===== config.mk =====
export PLATFORM = ihp-sg13g2
export DESIGN_NAME = narrow_array_multiplier_flat
export DESIGN_NICKNAME = d
export VERILOG_FILES = /design/src/rtl/narrow_array_multiplier_pkg.sv /design/src/rtl/narrow_array_multiplier_if.sv /design/src/rtl/narrow_array_multiplier_cell.sv /design/src/rtl/narrow_array_multiplier.sv /design/src/flat_wrapper.sv
export SDC_FILE = /design/constraint.sdc
export NUM_CORES = 2
export LEC_CHECK = 0
export BUFFER_PORTS_ARGS = -buffer_cell sg13g2_buf_2
export CORE_MARGIN = 18
export CORE_UTILIZATION = 44
export DETAILED_ROUTE_END_ITERATION = 10
export PLACE_DENSITY_LB_ADDON = 0.12
export SYNTH_ARGS = -nofsm -noshare
export SYNTH_HDL_FRONTEND = slang
export SYNTH_SLANG_ARGS = --single-unit

===== constraint.sdc =====
create_clock -name clk -period 28.1 [get_ports clk]
set_input_delay 5.62 -clock clk [delete_from_list [all_inputs] [get_ports clk]]
set_output_delay 5.62 -clock clk [all_outputs]
set_load 0.05 [all_outputs]

===== src/rtl/narrow_array_multiplier_pkg.sv =====
// Shared sizing helpers and the narrow-operand predicate for the array multiplier.
package narrow_array_multiplier_pkg;

    localparam int MAX_W = 64;

    function automatic int half_of(input int width);
        return width / 2;
    endfunction

    function automatic int pwidth_of(input int width);
        return 2 * width;
    endfunction

    // Operands arrive zero-extended to MAX_W; narrow means nothing set above the lower half.
    function automatic logic is_narrow(input logic [MAX_W-1:0] a,
                                       input logic [MAX_W-1:0] b,
                                       input int width);
        return ((a | b) >> half_of(width)) == '0;
    endfunction

endpackage


===== src/rtl/narrow_array_multiplier_if.sv =====
// Operand/result bundle for the narrow array multiplier.
interface narrow_array_multiplier_if #(
    parameter int WIDTH = 32
);
    logic [WIDTH-1:0]   a;
    logic [WIDTH-1:0]   b;
    logic [2*WIDTH-1:0] product;
    logic               narrow;

    modport master (output a, output b, input product, input narrow);
    modport slave  (input a, input b, output product, output narrow);
endinterface


===== src/rtl/narrow_array_multiplier_cell.sv =====
// One array cell: partial-product AND feeding a full adder.
module narrow_array_mult_cell (
    input  logic a_bit,
    input  logic b_bit,
    input  logic sum_in,
    input  logic carry_in,
    output logic sum_out,
    output logic carry_out
);
    logic pp;

    assign pp        = a_bit & b_bit;
    assign sum_out   = pp ^ sum_in ^ carry_in;
    assign carry_out = (pp & sum_in) | (pp & carry_in) | (sum_in & carry_in);
endmodule


===== src/rtl/narrow_array_multiplier.sv =====
// Carry-save array multiplier with a registered product; narrow operands are
// served by the lower-corner sub-array while the upper rows/columns are gated to zero.
module narrow_array_multiplier
    import narrow_array_multiplier_pkg::*;
#(
    parameter int WIDTH = 32
) (
    input  logic                      clk,
    input  logic                      rst,
    narrow_array_multiplier_if.slave  bus
);
    localparam int HALF   = half_of(WIDTH);
    localparam int PWIDTH = pwidth_of(WIDTH);

    logic               narrow_d;
    logic [WIDTH-1:0]   a_g, b_g;
    logic [WIDTH-1:0]   col0_sum;
    logic [WIDTH-1:0]   last_sum, last_carry;
    logic [HALF-1:0]    corner_sum, corner_carry;
    logic [PWIDTH-1:0]  full_prod;
    logic [2*HALF-1:0]  corner_prod;
    logic [PWIDTH-1:0]  product_q;
    logic               narrow_q;

    always_comb begin
        narrow_d = is_narrow(MAX_W'(bus.a), MAX_W'(bus.b), WIDTH);
        a_g      = bus.a;
        b_g      = bus.b;
        if (narrow_d) begin
            a_g[WIDTH-1:HALF] = '0;
            b_g[WIDTH-1:HALF] = '0;
        end
    end

    // Row i handles b[i]; cell (i,j) has weight i+j, fed by sum from (i-1,j+1)
    // and carry from (i-1,j).
    for (genvar i = 0; i < WIDTH; i++) begin : g_row
        for (genvar j = 0; j < WIDTH; j++) begin : g_col
            logic s_in, c_in, s_out, c_out;
            if (i == 0) begin : g_top
                assign s_in = 1'b0;
                assign c_in = 1'b0;
            end else if (j == WIDTH-1) begin : g_edge
                assign s_in = 1'b0;
                assign c_in = g_row[i-1].g_col[j].c_out;
            end else begin : g_mid
                assign s_in = g_row[i-1].g_col[j+1].s_out;
                assign c_in = g_row[i-1].g_col[j].c_out;
            end
            narrow_array_mult_cell u_cell (
                .a_bit    (a_g[j]),
                .b_bit    (b_g[i]),
                .sum_in   (s_in),
                .carry_in (c_in),
                .sum_out  (s_out),
                .carry_out(c_out)
            );
        end
    end

    // Tap the column-0 sums and the residual carry-save pairs of the last
    // full row and of the last corner row (row HALF-1).
    for (genvar k = 0; k < WIDTH; k++) begin : g_tap
        assign col0_sum[k]   = g_row[k].g_col[0].s_out;
        assign last_carry[k] = g_row[WIDTH-1].g_col[k].c_out;
        if (k < WIDTH-1) begin : g_ls
            assign last_sum[k] = g_row[WIDTH-1].g_col[k+1].s_out;
        end else begin : g_ls0
            assign last_sum[k] = 1'b0;
        end
        if (k < HALF) begin : g_corner
            assign corner_carry[k] = g_row[HALF-1].g_col[k].c_out;
            if (k < HALF-1) begin : g_cs
                assign corner_sum[k] = g_row[HALF-1].g_col[k+1].s_out;
            end else begin : g_cs0
                assign corner_sum[k] = 1'b0;
            end
        end
    end

    // Final ripple-carry rows; the carry out of the top bit is always zero.
    always_comb begin
        logic rc, cc;
        rc          = 1'b0;
        cc          = 1'b0;
        full_prod   = '0;
        corner_prod = '0;
        full_prod[WIDTH-1:0]  = col0_sum;
        corner_prod[HALF-1:0] = col0_sum[HALF-1:0];
        for (int j = 0; j < WIDTH; j++) begin
            full_prod[WIDTH+j] = last_sum[j] ^ last_carry[j] ^ rc;
            rc = (last_sum[j] & last_carry[j]) | (rc & (last_sum[j] ^ last_carry[j]));
        end
        for (int j = 0; j < HALF; j++) begin
            corner_prod[HALF+j] = corner_sum[j] ^ corner_carry[j] ^ cc;
            cc = (corner_sum[j] & corner_carry[j]) | (cc & (corner_sum[j] ^ corner_carry[j]));
        end
    end

    always_ff @(posedge clk) begin
        if (rst) begin
            product_q <= '0;
            narrow_q  <= 1'b0;
        end else begin
            product_q <= narrow_d ? {{(PWIDTH-2*HALF){1'b0}}, corner_prod} : full_prod;
            narrow_q  <= narrow_d;
        end
    end

    assign bus.product = product_q;
    assign bus.narrow  = narrow_q;
endmodule


===== src/flat_wrapper.sv =====
// flat-port wrapper written by rule: the top's interface ports become plain ports
module narrow_array_multiplier_flat import narrow_array_multiplier_pkg::*;
#(
    parameter int WIDTH = 32
)
  (clk, rst, bus_a, bus_b, bus_product, bus_narrow);
  narrow_array_multiplier_if #(.WIDTH(WIDTH)) bus_i ();
  input  logic clk;
  input  logic rst;
  input wire logic [$bits(bus_i.a)-1:0] bus_a;
  input wire logic [$bits(bus_i.b)-1:0] bus_b;
  output wire logic [$bits(bus_i.product)-1:0] bus_product;
  output wire logic [$bits(bus_i.narrow)-1:0] bus_narrow;
  assign bus_i.a = bus_a;
  assign bus_i.b = bus_b;
  assign bus_product = bus_i.product;
  assign bus_narrow = bus_i.narrow;
  narrow_array_multiplier #(.WIDTH(WIDTH)) u_core (.clk(clk), .rst(rst), .bus(bus_i));
endmodule

===== ihp-sg13g2_excerpts/config.mk =====
# Excerpt of ihp-sg13g2/config.mk
# The design's config.mk overrides what is set with ?=.
export DONT_USE_CELLS += \
sg13g2_lgcp_1 \
sg13g2_sighold \
sg13g2_slgcp_1 \
sg13g2_dfrbp_2
export IO_PLACER_V ?= Metal2
export IO_PLACER_H ?= Metal3
export MIN_ROUTING_LAYER    ?= Metal2
export MAX_ROUTING_LAYER    ?= Metal5

===== ihp-sg13g2_excerpts/tech.lef =====
# Excerpt of ihp-sg13g2/lef/sg13g2_tech.lef
LAYER Metal2
  TYPE ROUTING ;
  DIRECTION VERTICAL ;
  PITCH 0.48 ;
  WIDTH 0.20 ;
END Metal2
LAYER Metal3
  TYPE ROUTING ;
  DIRECTION HORIZONTAL ;
  PITCH 0.42 ;
  WIDTH 0.20 ;
END Metal3
LAYER Metal4
  TYPE ROUTING ;
  DIRECTION VERTICAL ;
  PITCH 0.48 ;
  WIDTH 0.20 ;
END Metal4
LAYER Metal5
  TYPE ROUTING ;
  DIRECTION HORIZONTAL ;
  PITCH 0.42 ;
  WIDTH 0.20 ;
END Metal5
# Excerpt of ihp-sg13g2/lef/sg13g2_stdcell.lef
SITE CoreSite
  CLASS CORE ;
  SIZE 0.48 BY 3.78 ;
END CoreSite

===== ihp-sg13g2_excerpts/setRC.tcl =====
# Excerpt of ihp-sg13g2/setRC.tcl
# Resistance in kohm and capacitance in pF, per um of wire. Final timing uses extracted values instead.
set_layer_rc -layer Metal2 -resistance 2.53519E-03 -capacitance 1.69121E-04
set_layer_rc -layer Metal3 -resistance 1.54329E-03 -capacitance 1.82832E-04
set_layer_rc -layer Metal4 -resistance 6.31424E-04 -capacitance 1.66454E-04
set_layer_rc -layer Metal5 -resistance 6.84051E-04 -capacitance 8.57431E-05
set_wire_rc -signal -resistance 2.07259E-03 -capacitance 1.73072E-04
set_wire_rc -clock -resistance 2.48603E-03 -capacitance 1.44812E-04

===== ihp-sg13g2_excerpts/cells.lib =====
/* An excerpt, not the whole library; the values are those that the flow read. It holds, for a
   selection of cell families, the type with the most total area after synthesis. It also covers
   part of the worst setup path after layout. Some of that path's arcs have their delay table, in
   full. The other tables are samples, cut to their first index points. Other cells, attributes and
   tables are omitted. */
/* ihp-sg13g2/lib/sg13g2_stdcell_typ_1p20V_25C.lib */
library (sg13g2_stdcell_typ_1p20V_25C) {
  delay_model : table_lookup;
  capacitive_load_unit (1,pf);
  leakage_power_unit : "1pW";
  time_unit : "1ns";
  voltage_unit : "1V";
  nom_temperature : 25;
  nom_voltage : 1.2;
  operating_conditions (sg13g2_stdcell_typ_1p20V_25C) {
    process : 1;
    temperature : 25;
    voltage : 1.2;
  }
  power_lut_template (POWER_7x7ds1) {
    variable_1 : input_transition_time;
    variable_2 : total_output_net_capacitance;
  }
  lu_table_template (TIMING_DELAY_7x7ds1) {
    variable_1 : input_net_transition;
    variable_2 : total_output_net_capacitance;
  }
  cell (sg13g2_buf_1) {
    area : 7.2576;
    pin (X) {
      direction : "output";
      function : "A";
      max_capacitance : 0.3;
      timing () {
        related_pin : "A";
        timing_sense : positive_unate;
        timing_type : combinational;
        cell_rise (TIMING_DELAY_7x7ds1) {
          index_1 ("0.0186, 0.0966, 0.174, 0.3294, 0.6408, 1.263, 2.5074");
          index_2 ("0.001, 0.0234, 0.039, 0.0648, 0.108, 0.18, 0.3");
          values ( \
            "0.0497009, 0.115315, 0.158891, 0.230819, 0.350969, 0.551218, 0.884669", \
            "0.0829743, 0.149228, 0.192875, 0.26469, 0.385024, 0.585176, 0.91895", \
            "0.103788, 0.170779, 0.214343, 0.286279, 0.406452, 0.606907, 0.940268", \
            "0.132908, 0.202704, 0.246186, 0.317797, 0.437829, 0.63809, 0.971759", \
            "0.172056, 0.249008, 0.292117, 0.363637, 0.483223, 0.683356, 1.01661", \
            "0.224761, 0.315172, 0.358203, 0.429152, 0.5489, 0.747993, 1.08054", \
            "0.295565, 0.406667, 0.45348, 0.525325, 0.64542, 0.845755, 1.1786" \
          );
        }
      }
    }
    pin (A) {
      direction : "input";
      capacitance : 0.00226339;
    }
  }
  cell (sg13g2_nand2_1) {
    area : 7.2576;
    cell_leakage_power : 81.2456;
    pin (Y) {
      direction : "output";
      function : "!(A*B)";
      max_capacitance : 0.3;
      internal_power () {
        related_pin : "B";
        rise_power (POWER_7x7ds1) {
          index_1 ("0.0186, 0.0966");
          index_2 ("0.001, 0.0234");
          values ( \
            "0.00191815, 0.00206323", \
            "0.00176814, 0.00192937" \
          );
        }
      }
    }
    pin (A) {
      direction : "input";
      capacitance : 0.00288593;
    }
    pin (B) {
      direction : "input";
      capacitance : 0.00297812;
    }
  }
  cell (sg13g2_nor2_1) {
    area : 7.2576;
    cell_leakage_power : 82.9235;
    pin (Y) {
      direction : "output";
      function : "!(A+B)";
      max_capacitance : 0.3;
    }
    pin (A) {
      direction : "input";
      capacitance : 0.00304068;
    }
    pin (B) {
      direction : "input";
      capacitance : 0.00291906;
    }
  }
  cell (sg13g2_o21ai_1) {
    area : 9.072;
    cell_leakage_power : 126.64;
    pin (Y) {
      direction : "output";
      function : "!((A1+A2)*B1)";
      max_capacitance : 0.3;
    }
    pin (A1) {
      direction : "input";
      capacitance : 0.00337155;
    }
    pin (A2) {
      direction : "input";
      capacitance : 0.0033406;
    }
    pin (B1) {
      direction : "input";
      capacitance : 0.00320963;
    }
  }
  cell (sg13g2_xnor2_1) {
    area : 14.5152;
    cell_leakage_power : 194.767;
    pin (Y) {
      direction : "output";
      function : "!(A^B)";
      max_capacitance : 0.3;
      timing () {
        related_pin : "B";
        timing_sense : non_unate;
        timing_type : combinational;
        cell_fall (TIMING_DELAY_7x7ds1) {
          index_1 ("0.0186, 0.0966, 0.174, 0.3294, 0.6408, 1.263, 2.5074");
          index_2 ("0.001, 0.0234, 0.039, 0.0648, 0.108, 0.18, 0.3");
          values ( \
            "0.0417193, 0.137047, 0.201079, 0.306714, 0.483506, 0.778165, 1.26886", \
            "0.0675306, 0.173567, 0.238452, 0.344595, 0.521668, 0.816716, 1.30723", \
            "0.0833229, 0.204682, 0.272579, 0.380088, 0.557519, 0.852631, 1.3439", \
            "0.103702, 0.256029, 0.332223, 0.44697, 0.62826, 0.924057, 1.41522", \
            "0.127592, 0.335639, 0.429565, 0.561897, 0.759877, 1.06631, 1.56026", \
            "0.154377, 0.452272, 0.576103, 0.743953, 0.978479, 1.3217, 1.84264", \
            "0.190643, 0.607598, 0.784516, 1.01205, 1.31491, 1.73413, 2.3301" \
          );
        }
      }
      internal_power () {
        related_pin : "B";
        rise_power (POWER_7x7ds1) {
          index_1 ("0.0186, 0.0966");
          index_2 ("0.001, 0.0234, 0.039");
          values ( \
            "0.00795466, 0.0079216, 0.00774113", \
            "0.00761747, 0.00777512, 0.00773681" \
          );
        }
      }
    }
    pin (A) {
      direction : "input";
      capacitance : 0.00562179;
    }
    pin (B) {
      direction : "input";
      capacitance : 0.00508831;
    }
  }
}

======== After elaboration in Yosys (flattened, before gate mapping) ========
Cells that the tools add are included.
W data, S select, Z words.
storage, ports and cells
  register bits ........................... 65
  bits of input ports ..................... 66
  word-level logic and storage cells ...... 7815
operators by class
  multiplexer cells ....................... 3
  bitwise logic cells ..................... 7807
  reductions and logical operators ........ 2
operators with widths
  kind               number
  $and A1 B1 Y1      3920
  $xor A1 B1 Y1      1982
  $or A1 B1 Y1       1904
  $logic_not A64 Y1  1
  $mux W16           2
  $mux W32           1
  $or A32 B32 Y32    1
  $reduce_or A2 Y1   1

======== Longest topological paths before layout ========
  depth after elaboration ................. 153
  gate-level depth with buffers ........... 115
  depth with buffers taken out ............ 77

======== Cells and area by module ========
A second synthesis with hierarchy kept.
second synthesis, totals
  cell total of the unflattened synthesis .. 6729
  area, all modules ....................... 69560.2 um^2
by module, submodules not included
  module                   times used  cells each  area an instance (um^2)
  narrow_array_mult_cell   1024        6           59.9
  narrow_array_multiplier  1           585         8248.0

======== Worst setup path before layout ========
Ideal clock, no wire load.
  path type ............................... input to register
  from .................................... input bus_b[0]
  to ...................................... register u_core.product_q[62], in the netlist u_core.bus.product[62]
  arrival ................................. 16777 ps
  required time ........................... 27976 ps
  setup slack ............................. 11200 ps
  stages on the path ...................... 105
  path buffers ............................ 30
  path through ............................ buf_16 > buf_16 > buf_16 > and2_1 > a22oi_1 > nor2b_2 > buf_8 > mux2_1 > a221oi_1 > buf_2 > a21o_1 > nand4_1 > buf_8 > xor2_1 > xnor2_1 > buf_4 > a21oi_1 > nor4_2 > (+69 left out) > a22oi_1 > buf_4 > o21ai_1 > buf_4 > a221oi_1 > nand4_1 > nand3_1 > nand3_1 > nand3_1 > a221oi_1 > a21oi_2 > buf_8 > a221oi_1 > or4_2 > a22oi_1 > o21ai_1 > xor2_1 > nor2_1
between the ends
  longest elaborated chain between the ends .. 152
  elaborated cells between the ends (all ways) .. 6601
  classes of those cells .................. bitwise: 6601
RTL lines
  element                                                RTL line                                                                RTL
  start, declared                                        flat_wrapper.sv:11                                                      input wire logic [$bits(bus_i.b)-1:0] bus_b;
  $and A1 B1 Y1                                          narrow_array_multiplier_cell.sv:12                                      assign pp = a_bit & b_bit;
  $xor A1 B1 Y1 / $and A1 B1 Y1 (equally long branches)  narrow_array_multiplier_cell.sv:13, narrow_array_multiplier_cell.sv:14
  $and A1 B1 Y1                                          narrow_array_multiplier_cell.sv:14                                      assign carry_out = (pp & sum_in) | (pp & carry_in) | (sum_in & carry_in);
  $or A1 B1 Y1 (2 in a row)                              narrow_array_multiplier_cell.sv:14
  $and A1 B1 Y1                                          narrow_array_multiplier_cell.sv:14
  $or A1 B1 Y1 (2 in a row)                              narrow_array_multiplier_cell.sv:14
  $and A1 B1 Y1                                          narrow_array_multiplier_cell.sv:14
  $or A1 B1 Y1 (2 in a row)                              narrow_array_multiplier_cell.sv:14
  (+133 left out)                                        n/a
  $or A1 B1 Y1                                           narrow_array_multiplier.sv:92                                           rc = (last_sum[j] & last_carry[j]) | (rc & (last_sum[j] ^ last_carry[j]));
  $and A1 B1 Y1                                          narrow_array_multiplier.sv:92
  $or A1 B1 Y1                                           narrow_array_multiplier.sv:92
  $and A1 B1 Y1                                          narrow_array_multiplier.sv:92
  $or A1 B1 Y1                                           narrow_array_multiplier.sv:92
  $and A1 B1 Y1                                          narrow_array_multiplier.sv:92
  $or A1 B1 Y1                                           narrow_array_multiplier.sv:92
  $xor A1 B1 Y1 (*)                                      narrow_array_multiplier.sv:91                                           full_prod[WIDTH+j] = last_sum[j] ^ last_carry[j] ^ rc;
  end signal, assigned                                   narrow_array_multiplier.sv:105                                          product_q <= narrow_d ? {{(PWIDTH-2*HALF){1'b0}}, corner_prod} : full_prod;
  end, declared                                          narrow_array_multiplier.sv:22                                           logic [PWIDTH-1:0] product_q;
Mark *: on every way between the ends. The rest lies on a longest branch, timed or not.
A chain may end at the register's enable or synchronous reset.

======== Final worst setup path ========
Same ends and word-level chain as after synthesis.

======== The excerpt's cells in the synthesized netlist ========
instances and area
  library cell      number  area (um^2)
  xnor2_1           917     13310.4
  nand2_1           1729    12548.4
  o21ai_1           1063    9643.5
  nor2_1            1239    8992.2
  buf_1             830     6023.8
  other types (45)  7603    92512.9
  total             13381   143031.2

======== Cell delays on the worst setup path of the routed design ========
Extracted parasitics: loads include the wires, and delays are computed at the effective capacitance, not at the whole load.
start of the path
  path type ............................... input to register
  input arrival ........................... 5.6200 ns
arcs
  library cell    arc    edges       input wire delay (ns)  input slew (ns)  fanout  load (pF)  arc delay (ns)
  buf_2           A->X   rise->rise  0.0000                 0.0001           8       0.0352     0.0988
  buf_1           A->X   rise->rise  0.0012                 0.0804           5       0.0415     0.1921
  buf_1           A->X   rise->rise  0.0014                 0.1741           7       0.0322     0.1948
  buf_1           A->X   rise->rise  0.0010                 0.1374           8       0.0355     0.1941
  buf_1           A->X   rise->rise  0.0006                 0.1505           8       0.0397     0.2092
  a22oi_1         B2->Y  rise->fall  0.0002                 0.1672           1       0.0049     0.0954
  a22oi_1         B1->Y  fall->rise  0.0000                 0.0988           8       0.0432     0.3404
  and2_1          B->X   rise->rise  0.0012                 0.3850           5       0.0198     0.2234
  buf_1           A->X   rise->rise  0.0002                 0.0956           5       0.0197     0.1376
  or4_1           C->X   rise->rise  0.0003                 0.0883           1       0.0039     0.1074
  nand4_1         B->Y   rise->fall  0.0000                 0.0347           5       0.0217     0.2422
  xnor2_1         B->Y   fall->fall  0.0003                 0.2649           6       0.0373     0.2989
  (+57 left out)  n/a    n/a         n/a                    n/a              n/a     n/a        n/a
  nand3_1         B->Y   rise->fall  0.0001                 0.0692           2       0.0076     0.1114
  nand3_1         B->Y   fall->rise  0.0001                 0.0872           2       0.0073     0.0754
  nand3_1         C->Y   rise->fall  0.0000                 0.0568           2       0.0155     0.1590
  a221oi_1        B2->Y  fall->rise  0.0003                 0.1492           2       0.0141     0.2707
  a21oi_2         A1->Y  rise->fall  0.0001                 0.2389           2       0.0069     0.1094
  buf_1           A->X   fall->fall  0.0000                 0.0743           8       0.0342     0.1562
  a221oi_1        C1->Y  fall->rise  0.0004                 0.1113           2       0.0069     0.1386
  or4_2           A->X   rise->rise  0.0000                 0.1557           2       0.0111     0.1653
  a22oi_1         A1->Y  rise->fall  0.0001                 0.0417           2       0.0115     0.1000
  o21ai_1         A2->Y  fall->rise  0.0002                 0.1006           2       0.0106     0.1594
  xor2_1          A->X   rise->rise  0.0001                 0.1416           1       0.0036     0.1388
  nor2_1          B->Y   rise->fall  0.0000                 0.0667           1       0.0029     0.0409
end of the path
  arrival ................................. 20.9264 ns
  required time ........................... 28.2410 ns
  setup slack ............................. 7.3145 ns

==> key figures <==
Outcome
  • Status: finished with violations
  • Failing checks: max-fanout violations

Timing
  • Final setup violating endpoints: 0
  • Max Slew Vio Count: 0
  • Worst Tran Pin Value: 1.62 ns
  • Final worst-path cycle share: 0.740
  • Final TNS setup: 0 ns
  • Min setup slack post-route: ~7.3 ns
  • Final worst path period need: 20.79 ns
  • Final Hold Fails: 0
  • Max-slew headroom: 0.353
  • Max-fanout violation count: 1
  • Peak Freq: about 48 MHz
  • RSZ-0062 raised after global routing: false

GRT
  • Pin count of the biggest net entering global routing: 17
  • First-pass GRT wire length: about 550000 um
  • All-Layer GR Usage: 0.121
  • Grt ovf: 0
  • Vias in the first global route: between 80000 and 90000
  • Antenna violations before repair: 1

Floorplan
  • Die Width: 606 um
  • Core Region: 323000 um^2
  • Starting density of the core: 0.443
  • IO Pins: 131
  • FP Rows: 150
  • N_taps: 0
  • Die height: between 600 and 700 um
  • Die area: 367000 um^2

Placed design
  • Placer Congestion: between 0.5 and 0.6
  • Pre-CTS setup slack: around 7.3 ns
  • Final HPWL from detailed placement: approximately 310000 um
  • Input/output buffers: 130

Critical path
  • Crit-path max cell delay: just over 0.5 ns
  • Crit. End Element: flip-flop
  • Crit path max fanout: 8
  • Buf/Inv on CP: 8
  • Worst path slowest cell: xor2_1
  • CP startpoint kind: input pin
  • CP delay by family, top: compound AO/OA/AOI/OAI gates
  • Crit path kind: in -> reg
  • Worst Path Arrival: roughly 21 ns
  • CP required: ~28 ns

Clocking
  • CTS Buf Count: 17
  • Postcts setup bufs: 0
  • H-tree depth: 4
  • # clock sinks: 65
  • CTS resizes: 0
  • Root Buffer: buf_16
  • Clock transition at path regs: ~0.03 ns
  • Clock buffer depth: 2
  • Hold Buf Count CTS: 0
  • CTS tree: built

Routing
  • Drt wl/cell: around 29 um
  • Drt total wl: 363000 um
  • Via density: 7.20
  • DRT iter0 DRCs: approximately 6500
  • Drt pass-1 iters: 6
  • Drt drc: 0
  • Antenna Nets Post-Route: 0
  • Vias: 89385

Synth
  • Gate Count Post-Synth: ~13000
  • Area contributors post-synth: xnor2_1, nand2_1, o21ai_1, nor2_1, a21oi_1
  • Synth area leader: xnor2_1
  • Cell Area, Synth: 143000 um^2
  • Post-synthesis cell type count: 50
  • Share of the synthesized area in the top cell type: 0.0931
  • Synthesized flop and latch total: 65
  • Syn_area_per_cell: 10.7 um^2
  • Share of the yosys chip area belonging to registers: 0.0223
  • Yosys warning count: 1
  • Synth Flop Type: dfrbpq_1

Layout
  • Nets: roughly 12000
  • Synth-to-layout area growth: -11.2%
  • Share of cells above drive strength 1: 0.0305

Worst hold path
  • HP Class: in -> reg

Job
  • Max-cap viol count: 0
-- registers in the layout (all words and copies together) (netlist names) --
register	count
u_core.bus.narrow	1
u_core.bus.product	64
-- metal layers --
| layer | up-vias | share of wire | routed length (um) | track usage |
|---|---|---|---|---|
| Metal1 | 43783 | - | - | - |
| Metal2 | 42278 | 0.50 | 182000 | 0.300 |
| Metal3 | 3288 | 0.43 | 156000 | 0.188 |
| Metal4 | 36 | 0.068 | 24600 | 0.00643 |
| Metal5 | - | 0.00048 | 174 | 0.0000182 |
-- kinds of logic (layout without fill, tap and decap cells) --
| logic type | Yosys count | in the layout | share of synthesized area |
|---|---|---|---|
| AND/OR/NAND/NOR | 6254 | 6254 | 0.396 |
| buffers and inverters | 2399 | 1363 | 0.189 |
| AO/OA/AOI/OAI | 3096 | 3096 | 0.225 |
| flip-flops | 65 | 65 | 0.0223 |
| multiplexers | 325 | 325 | 0.0421 |
| XOR/XNOR | 1241 | 1241 | 0.126 |
| other | 1 | 67 | 0.0000507 |
-- layout make-up --
| type | count | area, um^2 |
|---|---|---|
| tie cells | 65 | 472 |
| inverters | 203 | 1140 |
| multi-input cells | 10916 | 113000 |
| flip-flops and latches | 65 | 3180 |
| repair buffers | 1128 | 8420 |
| clock inverters | 15 | 81.6 |
| fillers | 22071 | 196000 |
| clock buffers | 17 | 771 |
| diodes | 2 | 10.9 |
-- cell usage after synthesis (12+ instances only) --
library cell	n
mux2_1	318
nand4_1	419
nand3_1	553
inv_2	12
dfrbpq_1	65
nor2_1	1239
nor4_1	257
nand3b_1	143
nand2_1	1729
nor3_1	444
a221oi_1	305
a21o_1	458
and2_1	265
buf_16	24
buf_1	830
nand2_2	36
a21oi_2	61
o21ai_1	1063
and4_1	162
nor3_2	29
inv_1	190
xor2_1	324
nor4_2	47
nor2b_1	82
and3_1	158
buf_2	612
or3_1	127
or4_1	108
or2_1	187
a22oi_1	281
buf_4	445
buf_8	284
nor2_2	28
a21oi_1	927
xnor2_1	917
nand2b_1	225
-- per-stage QoR --
stage	util	hold WS, ns	std cells	cell area (um^2)
5_1_grt	0.393	5.50	12409	127000
3_5_place_dp	0.390	5.90	12377	126000
4_1_cts	0.393	5.45	12409	127000
2_1_floorplan	-	5.80	13445	144000
6_report	0.393	5.60	12411	127000
3_3_place_gp	0.390	5.90	12377	126000
-- cell usage in the layout (no fill, tap or decap), types with 225 or more instances in the layout --
cell type and n:
a21o_1 458, a21oi_1 927, a221oi_1 305, a22oi_1 281
and2_1 265, buf_1 998, mux2_1 318, nand2_1 1729
nand2b_1 225, nand3_1 553, nand4_1 419, nor2_1 1239
nor3_1 444, nor4_1 257, o21ai_1 1063, xnor2_1 917
xor2_1 324
-- final timing paths --
kind	start	slack (ns)	depth (start not counted)	endpoint
worst max-delay path	bus_b[0]	7.31	81	u_core.bus.product[62]
worst min-delay path	rst	5.60	2	u_core.bus.product[17]
Power is not shown: default switching activity piles up to over one toggle a cycle in this logic, so the estimate is an artifact.
